### src/rtl/dsp_ram_scraper.sv
// Streams every byte of the shared display RAM, address 0..WORDS-1, out as a valid/ready
// byte stream. Reads only on cycles the Z80 leaves port A free, covering the 2-cycle read latency.
module dsp_ram_scraper #(
  parameter int ADDR_W = 10,
  parameter int WORDS  = 1024,
  parameter int FIFO_D = 4
) (
  input  logic              clk,
  input  logic              reset,
  input  logic              start,
  input  logic              abort,
  output logic              busy,
  output logic              done,
  input  logic              ram_grant,
  output logic              ram_rd_en,
  output logic [ADDR_W-1:0] ram_ad,
  output logic              ram_oce,
  input  logic [7:0]        ram_dout,
  output logic [7:0]        m_data,
  output logic              m_valid,
  input  logic              m_ready,
  output logic              m_last,
  output logic [1:0]        dbg_state
);

  localparam int CNT_W  = ADDR_W + 1;
  localparam int PTR_W  = (FIFO_D > 1) ? $clog2(FIFO_D) : 1;
  localparam int FCNT_W = $clog2(FIFO_D + 1);
  localparam int OCC_W  = FCNT_W + 1;
  localparam logic [CNT_W-1:0] END_ADDR  = CNT_W'(WORDS);
  localparam logic [CNT_W-1:0] LAST_ADDR = CNT_W'(WORDS - 1);
  localparam logic [PTR_W-1:0] PTR_MAX   = PTR_W'(FIFO_D - 1);
  localparam logic [OCC_W-1:0] CREDITS   = OCC_W'(FIFO_D);

  typedef enum logic [1:0] {
    S_IDLE  = 2'd0,
    S_RUN   = 2'd1,
    S_DRAIN = 2'd2
  } state_t;

  state_t            state_q, state_d;
  logic [CNT_W-1:0]  addr_q, addr_d;
  logic [1:0]        pipe_q, pipe_d;
  logic [1:0]        pipe_last_q, pipe_last_d;
  logic [PTR_W-1:0]  wr_ptr_q, wr_ptr_d;
  logic [PTR_W-1:0]  rd_ptr_q, rd_ptr_d;
  logic [FCNT_W-1:0] fcnt_q, fcnt_d;
  logic              done_q, done_d;
  logic [7:0]        fifo_data_q [FIFO_D];
  logic              fifo_last_q [FIFO_D];

  logic              active;
  logic              kill;
  logic              push;
  logic              pop;
  logic              head_last;
  logic [OCC_W-1:0]  occupancy;

  // Stream handshake: a byte moves when m_valid & m_ready; m_data/m_last hold while stalled.
  assign active    = (state_q != S_IDLE);
  assign kill      = active & abort;
  assign push      = pipe_q[1];
  assign m_valid   = (fcnt_q != '0);
  assign pop       = m_valid & m_ready;
  assign m_data    = fifo_data_q[rd_ptr_q];
  assign head_last = fifo_last_q[rd_ptr_q];
  assign m_last    = m_valid & head_last;
  assign ram_ad    = addr_q[ADDR_W-1:0];
  assign ram_oce   = pipe_q[0];
  assign busy      = active;
  assign done      = done_q;
  assign dbg_state = state_q;

  // A read is only issued when the FIFO can absorb it plus everything already in flight.
  always_comb begin
    occupancy = OCC_W'(fcnt_q) + OCC_W'(pipe_q[0]) + OCC_W'(pipe_q[1]);
    ram_rd_en = (state_q == S_RUN) && ram_grant && (addr_q < END_ADDR) && (occupancy < CREDITS);
  end

  always_comb begin
    state_d = state_q;
    addr_d  = addr_q;
    done_d  = 1'b0;
    case (state_q)
      S_IDLE: begin
        if (start && !abort) begin
          state_d = S_RUN;
          addr_d  = '0;
        end
      end
      S_RUN: begin
        if (ram_rd_en) addr_d = addr_q + 1'b1;
        if (addr_q == END_ADDR) state_d = S_DRAIN;
      end
      S_DRAIN: begin
        if (pop && head_last) begin
          state_d = S_IDLE;
          done_d  = 1'b1;
        end
      end
      default: state_d = S_IDLE;
    endcase
    if (kill) begin
      state_d = S_IDLE;
      done_d  = 1'b0;
    end
  end

  always_comb begin
    pipe_d      = {pipe_q[0], ram_rd_en};
    pipe_last_d = {pipe_last_q[0], ram_rd_en && (addr_q == LAST_ADDR)};
    wr_ptr_d    = wr_ptr_q;
    rd_ptr_d    = rd_ptr_q;
    fcnt_d      = fcnt_q;
    if (push) wr_ptr_d = (wr_ptr_q == PTR_MAX) ? '0 : wr_ptr_q + 1'b1;
    if (pop)  rd_ptr_d = (rd_ptr_q == PTR_MAX) ? '0 : rd_ptr_q + 1'b1;
    if (push && !pop)      fcnt_d = fcnt_q + 1'b1;
    else if (pop && !push) fcnt_d = fcnt_q - 1'b1;
    if (kill) begin
      pipe_d      = '0;
      pipe_last_d = '0;
      wr_ptr_d    = '0;
      rd_ptr_d    = '0;
      fcnt_d      = '0;
    end
  end

  always_ff @(posedge clk) begin
    if (reset) begin
      state_q     <= S_IDLE;
      addr_q      <= '0;
      pipe_q      <= '0;
      pipe_last_q <= '0;
      wr_ptr_q    <= '0;
      rd_ptr_q    <= '0;
      fcnt_q      <= '0;
      done_q      <= 1'b0;
    end else begin
      state_q     <= state_d;
      addr_q      <= addr_d;
      pipe_q      <= pipe_d;
      pipe_last_q <= pipe_last_d;
      wr_ptr_q    <= wr_ptr_d;
      rd_ptr_q    <= rd_ptr_d;
      fcnt_q      <= fcnt_d;
      done_q      <= done_d;
    end
  end

  // Payload storage needs no reset; occupancy is tracked by the pointers and count.
  always_ff @(posedge clk) begin
    if (push && !kill) begin
      fifo_data_q[wr_ptr_q] <= ram_dout;
      fifo_last_q[wr_ptr_q] <= pipe_last_q[1];
    end
  end

endmodule
### config.mk
export PLATFORM = ihp-sg13g2
export DESIGN_NAME = dsp_ram_scraper
export DESIGN_NICKNAME = d
export VERILOG_FILES = /design/src/rtl/dsp_ram_scraper.sv
export SDC_FILE = /design/constraint.sdc
export NUM_CORES = 1
export LEC_CHECK = 0
export BUFFER_PORTS_ARGS = -buffer_cell sg13g2_buf_2
export CAP_MARGIN = 20
export CORE_MARGIN = 20
export CORE_UTILIZATION = 53
export CTS_CLUSTER_SIZE = 5
export DETAILED_ROUTE_END_ITERATION = 8
export GPL_ROUTABILITY_DRIVEN = 1
export HOLD_SLACK_MARGIN = 0.12
export PLACE_DENSITY_LB_ADDON = 0.2
export SLEW_MARGIN = 20
export SYNTH_ARGS = -nofsm -noshare
export SYNTH_HDL_FRONTEND = slang
export SYNTH_SLANG_ARGS = --single-unit
### constraint.sdc
create_clock -name clk -period 1.7 [get_ports clk]
set_input_delay 0.34 -clock clk [delete_from_list [all_inputs] [get_ports clk]]
set_output_delay 0.34 -clock clk [all_outputs]
set_load 0.005 [all_outputs]
==> results of run 1 <==
-- area by class of cell --
class / count / area share
clock buffers: 17 / 0.0583
clock inverters: 1 / 0.000809
inverters: 10 / 0.00836
multi-input cells: 160 / 0.331
flip-flops and latches: 63 / 0.459
tie cells: 63 / 0.0680
repair buffers: 57 / 0.0750
-- where the power goes --
group / switching (mW) / internal [mW] / total, mW
Sequential: 0.0210 / 2.07 / 2.09
Combinational: 0.0858 / 0.117 / 0.203
Clock: 0.393 / 0.709 / 1.10
-- registers in the layout, indices dropped and copies added, names as in the netlist, 2 cells and up, named ones only --
register     flops
pipe_q           2
addr_q          11
pipe_last_q      2
rd_ptr_q         2
dbg_state        2
fifo_last_q      4
wr_ptr_q         2
fifo_data_q     32
fcnt_q           3
-- worst max-delay path by stage --
stage	startpoint	endpoint	slack, ps	depth (start not counted)
2_1_floorplan	ram_grant	ram_rd_en	590	3
5_1_grt	dbg_state[0]$_SDFFE_PP0P_	ram_rd_en	8	6
4_1_cts	dbg_state[0]$_SDFFE_PP0P_	ram_rd_en	100	6
3_5_place_dp	ram_grant	addr_q[2]$_SDFFE_PP0P_	390	7
3_3_place_gp	ram_grant	addr_q[1]$_SDFFE_PP0P_	400	7
6_report	dbg_state[0]$_SDFFE_PP0P_	ram_rd_en	150	6
-- what timing repair did --
action | CTS | global route
setup endpoints to repair | 0 | 1
gates resized for setup | 0 | 1
setup buffers | 0 | 0
-- layer usage --
metal	GRT usage	wire length (um)	vias up
Metal2	0.161	4850	869
Metal3	0.0972	3660	24
Metal5	0	0	-
Metal4	0	77	0
Metal1	-	-	1127
-- per-stage QoR --
step | hold WS, ps | std cells | setup WS [ps] | utilization | cell area, sq um
final | 163 | 371 | 149 | 0.669 | 6730
after global routing | 147 | 371 | 8.20 | 0.669 | 6730
after CTS | 149 | 371 | 105 | 0.669 | 6720
after detailed placement | 251 | 353 | 388 | 0.630 | 6330
after global placement | 247 | 353 | 401 | 0.630 | 6330
after floorplan | 244 | 318 | 587 | - | 6020
-- cells in the mapped netlist --
master    number  share of area
dfrbpq_1      63           0.55
mux2_1        45           0.15
nor2_1        24          0.031
buf_1         13          0.017
and2_1        11          0.018
inv_1          9         0.0088
mux4_1         9          0.062
nand3_1        9          0.015
a21oi_1        7          0.011
nand2_1        7         0.0091
nand4_1        6          0.012
nor3_2         6          0.018
buf_2          5         0.0081
nor4_1         5         0.0098
buf_4          4          0.010
nor2b_1        4         0.0065
o21ai_1        4         0.0065
xnor2_1        4          0.010
a21o_1         3         0.0068
and4_1         3         0.0078
nand3b_1       3         0.0068
nor3_1         3         0.0049
or3_1          2         0.0046
xor2_1         2         0.0052
inv_2          1         0.0013
mux2_2         1         0.0036
nor2_2         1         0.0020
or3_2          1         0.0026
tiehi          1         0.0013
-- cells by family (layout without fill, tap and decap cells) --
family / after synthesis / in the layout
flip-flops: 63 / 63
XOR/XNOR: 6 / 6
AND/OR/NAND/NOR: 85 / 85
other: 1 / 63
AO/OA/AOI/OAI: 14 / 14
buffers and inverters: 32 / 85
multiplexers: 55 / 55
==> results.md, run 1 <==
- CTS Hold Buffers Added: 0
- Compound-cell area share of the yosys netlist: 0.0247
- Synth Area per Inst: 21.8 sq um
- Clk buf depth: 2
- Startpoint Class: flop
- Final Cycle Share: 0.912
- Total Power Consumption: 3.40 mW
- CP max-delay cell: dfrbpq_1
- Max-Cap Viols: 0
- Row cnt: 26
- GPL Wtd Cong: 0.489
- GRT overflow: 0
- First-pass GRT wire length: 13.6 mm
- # diodes: 0
- CP arrival: 1210 ps
- RSZ-0062 raised after global routing: false
- R2R depth: 5
- Outcome: finished, violations left
- Tmin final: 1550 ps
- HP Class: primary input to flop
- Kind of critical path: flop to primary output
- Die area: 20300 sq um
- Clock sinks: 63
- TNS Setup: 0 ps
- Post-route clock skew: 4.09 ps
- Initial DRT Pass Iterations: 4
- Multi-input gate area: 2220 sq um
- Antenna viol nets, final: 0
- Worst vdd ir: 0.00375 V
- Starting DRT DRC Count: 84
- Mapped cell area: 5570 sq um
- CTS tree: done
- Failing checks: fanout limit
- Well Taps: 0
- Endpoint, Worst Hold: dbg_state[0]$_SDFFE_PP0P_
- Die width: 143 um
- Die height: 143 um
- H-tree Lvls: 4
- XOR/XNOR share of the synthesized area: 0.0156
- Largest family of logic cells by synthesized area: multiplexers
- Fmax: 0.645 GHz
- Drc violations: 0
- HP Start: abort
- Syn Inst Count: 256
- Initial antenna violation count: 0
- Cell variety after synth: 29
- Overall Global Routing Usage: 0.0626
- CTS Buf Count: 17
- Register area: 3090 sq um
- Area growth syn-to-layout: 20.7%
- Fin. max-slew vios: 0
- Insertion delay to the later sink of the worst-skew pair: 330 ps
- Crit path cell chain: buf_1, nand4_1, buf_2, buf_1, nor2_1, buf_2
- CP endpoint kind: primary output
- Worst slew pin tran: 331 ps
- Worst path required time: 1360 ps
- Final Hold Fails: 0
- P_leak: 247 nW
- Reg2Reg Launch Point: pipe_q[1]$_SDFF_PP0_
- Final HPWL DP: 6.44 mm
- Core ar.: 10000 sq um
- Via density per instance: 5.44
- R2R setup slack: 430 ps
- Crit-path leading delay family: buffers and inverters
- Yosys reg bits: 63
- Max Fanout on Critical Path: 7
- # nets final: 386
- Critical Path Max Stage Delay: 220 ps
- Initial Util: 0.555
- Slew Limit Headroom: 0.868
- Crit path buf inv count: 4
- PD cells: 505 nW/um^2
- Routed len/inst: 23.1 um
- Mux share of post-synthesis cell area: 0.212
- Fillers: 460
- Synthesis Warnings: 1
- PortBufs: 39
- Worst reg2reg endpoint: fifo_data_q[2][4]$_DFFE_PP_
- Seq/Total Area, Yosys: 0.554
- Largest net degree at the start of global routing: 17
- Post-Route WL: 8.59 mm
- Clock root buffer: buf_4
- Setup Viol. Count Final: 0
- Simple-Gate Fraction of Synth Area: 0.147
- DR vias: 2020
- Num ports: 40
- Vias in the first global route: 2100
- Pins over their fanout limit: 1
- CTS clock-pin slew for the worst setup and hold paths: 30 ps
- Share of cells above drive strength 1: 0.186
- Hold Path Depth: 2
- Most frequent cells in the layout: dfrbpq_1 (63), tiehi (63), mux2_1 (45)
No activity file was read; power rests on OpenSTA's default activity.
==> run 2: changes to the inputs <==
--- a/config.mk
+++ b/config.mk
@@ -6,8 +6,7 @@
 export NUM_CORES = 1
 export LEC_CHECK = 0
 export BUFFER_PORTS_ARGS = -buffer_cell sg13g2_buf_2
-export CAP_MARGIN = 20
-export CORE_MARGIN = 20
+export CORE_MARGIN = 30
 export CORE_UTILIZATION = 53
 export CTS_CLUSTER_SIZE = 5
 export DETAILED_ROUTE_END_ITERATION = 8
==> results.md, run 2 (same netlist as run 1, synthesis figures left out) <==
- Pins over their fanout limit: 1 (unchanged)
- Well Taps: 0 (unchanged)
- Fillers: 504 (was 460)
- Crit path top cell by count: buf_2
- Num ports: 40 (unchanged)
- Crit path cell chain: buf_2, mux4_1, buf_2 (was buf_1, nand4_1, buf_2, buf_1, nor2_1, buf_2)
- CP max-delay cell: dfrbpq_1 (unchanged)
- Clk buf depth: 2 (unchanged)
- Outcome: finished, violations left (unchanged)
- R2R depth: 5 (unchanged)
- Worst slew pin tran: 312 ps (was 331 ps)
- Routed len/inst: 23.8 um (was 23.1 um)
- Overall Global Routing Usage: 0.0479 (was 0.0626)
- Crit path buf inv count: 2 (was 4)
- Startpoint Class: flop (unchanged)
- Final Cycle Share: 0.910 (was 0.912)
- Max-Cap Viols: 0 (unchanged)
- Metal4 WL: 112 um (was 77 um)
- Via density per instance: 5.39 (was 5.44)
- Post-route clock skew: 2.91 ps (was 4.09 ps)
- Tmin final: 1550 ps (about the same)
- # diodes: 0 (unchanged)
- Initial antenna violation count: 0 (unchanged)
- Clock root buffer: buf_4 (unchanged)
- Max reg flops: 32 (unchanged)
- Slew Limit Headroom: 0.875 (was 0.868)
- CTS clock-pin slew for the worst setup and hold paths: 30 ps (about the same)
- Fmax: 0.646 GHz (was 0.645 GHz)
- Most frequent cells in the layout: dfrbpq_1 (63), tiehi (63), mux2_1 (45) (unchanged)
- Die height: 163 um (was 143 um)
- Die area: 26400 sq um (was 20300 sq um)
- Core ar.: 10400 sq um (was 10000 sq um)
- Final Hold Fails: 0 (unchanged)
- HP Class: primary input to flop (unchanged)
- # nets final: 387 (was 386)
- Cts repair resizes: 0 (unchanged)
- Metal3 wire len: 3.75 mm (was 3.66 mm)
- Largest registers: fifo_data_q: 32 flops, addr_q: 11 flops, fifo_last_q: 4 flops (unchanged)
- CTS Hold Buffers Added: 0 (unchanged)
- Largest net degree at the start of global routing: 17 (unchanged)
- R2R setup slack: 440 ps (was 430 ps)
- Worst path required time: 1360 ps (about the same)
- Placement Cell Area: 6310 sq um (was 6330 sq um)
- GPL Wtd Cong: 0.505 (was 0.489)
- PD cells: 505 nW/um^2 (about the same)
- CP arrival: 1210 ps (about the same)
- Critical Path Sink: m_data[0] (was ram_rd_en)
- Post-CTS Setup Bufs: 0 (unchanged)
- TNS Setup: 0 ps (unchanged)
- Final HPWL DP: 6.76 mm (was 6.44 mm)
- Antenna viol nets, final: 0 (unchanged)
- PortBufs: 39 (unchanged)
- Worst reg2reg endpoint: fifo_data_q[2][2]$_DFFE_PP_ (was fifo_data_q[2][4]$_DFFE_PP_)
- RSZ-0062 raised after global routing: false (unchanged)
- Fin area: 6720 sq um (was 6730 sq um)
- Setup Viol. Count Final: 0 (unchanged)
- Row cnt: 27 (was 26)
- H-tree Lvls: 4 (unchanged)
- Max Fanout on Critical Path: 5 (was 7)
- Initial Util: 0.534 (was 0.555)
- Worst vdd ir: 0.00554 V (was 0.00375 V)
- Fin. max-slew vios: 0 (unchanged)
- Crit-path leading delay family: flip-flops (was buffers and inverters)
- Post-Route WL: 8.86 mm (was 8.59 mm)
- Vias in the first global route: 2182 (was 2100)
- Starting DRT DRC Count: 70 (was 84)
- GRT overflow: 0 (unchanged)
- Insertion delay to the later sink of the worst-skew pair: 330 ps (about the same)
- Failing checks: fanout limit (unchanged)
- Reg2Reg Launch Point: pipe_q[1]$_SDFF_PP0_ (unchanged)
- CTS tree: done (unchanged)
- CTS Buf Count: 17 (unchanged)
- WL Metal2: 5.00 mm (was 4.85 mm)
- Die width: 163 um (was 143 um)
- Clock sinks: 63 (unchanged)
- Area growth syn-to-layout: 20.5% (was 20.7%)
- Initial DRT Pass Iterations: 4 (unchanged)
- DR vias: 2004 (was 2020)
- First-pass GRT wire length: 13.7 mm (was 13.6 mm)
- Drc violations: 0 (unchanged)
- Kind of critical path: flop to primary output (unchanged)
- P_leak: 270 nW (was 247 nW)
- CP endpoint kind: primary output (unchanged)
- Share of cells above drive strength 1: 0.183 (was 0.186)
- Critical Path Stages: 3 (was 6)
- Critical Path Max Stage Delay: 320 ps (was 220 ps)
- Top reg by flops: fifo_data_q (unchanged)
## run 2: changes by cell type in the layout (fill, tap and decap cells not counted)
| cell | previous run | this run |
|---|---|---|
| buf_8 | 17 | 16 |
| buf_1 | 15 | 17 |
## run 2: layer usage
metal | share of wire | GRT usage | up-vias
Metal2 | 0.56 | 0.122 | 850
Metal3 | 0.42 | 0.0748 | 26
Metal1 | - | - | 1128
Metal5 | 0 | 0 | -
Metal4 | 0.013 | 0 | 0
## run 2: cell type report
class / count / area [sq um] / area share
Clock buffer: 17 / 392 / 0.0583
Clock inverter: 1 / 5.44 / 0.000810
Inverter: 10 / 56.2 / 0.00837
Multi-Input combinational cell: 160 / 2220 / 0.331
Sequential cell: 63 / 3090 / 0.459
Tie cell: 63 / 457 / 0.0681
Timing Repair Buffer: 58 / 495 / 0.0737
## run 2: report_power, final
group          total [mW]  switching [mW]  internal [mW]
logic               0.200          0.0827          0.117
clock network        1.10           0.391          0.709
registers            2.09          0.0212           2.07
total                3.39           0.495           2.90
## run 2: stage by stage
step	setup slack, ps	total power [mW]	hold slack, ps	std cells	util
global route	56.2	3.51	140	372	0.644
finish	152	3.39	156	372	0.644
CTS	70.5	3.43	142	370	0.642
global placement	338	2.31	248	352	0.604
detailed placement	302	2.32	249	352	0.604
floorplan	587	2.24	244	318	-
## run 2: worst min-delay path by stage
stage | from | end | slack (ps) | depth (start not counted)
2_1_floorplan | pipe_last_q[0]$_SDFF_PP0_ | pipe_last_q[1]$_SDFF_PP0_ | 240 | 1
3_3_place_gp | pipe_last_q[0]$_SDFF_PP0_ | pipe_last_q[1]$_SDFF_PP0_ | 250 | 1
3_5_place_dp | pipe_last_q[0]$_SDFF_PP0_ | pipe_last_q[1]$_SDFF_PP0_ | 250 | 1
4_1_cts | abort | dbg_state[0]$_SDFFE_PP0P_ | 140 | 2
5_1_grt | abort | dbg_state[0]$_SDFFE_PP0P_ | 140 | 2
6_report | abort | dbg_state[0]$_SDFFE_PP0P_ | 160 | 2
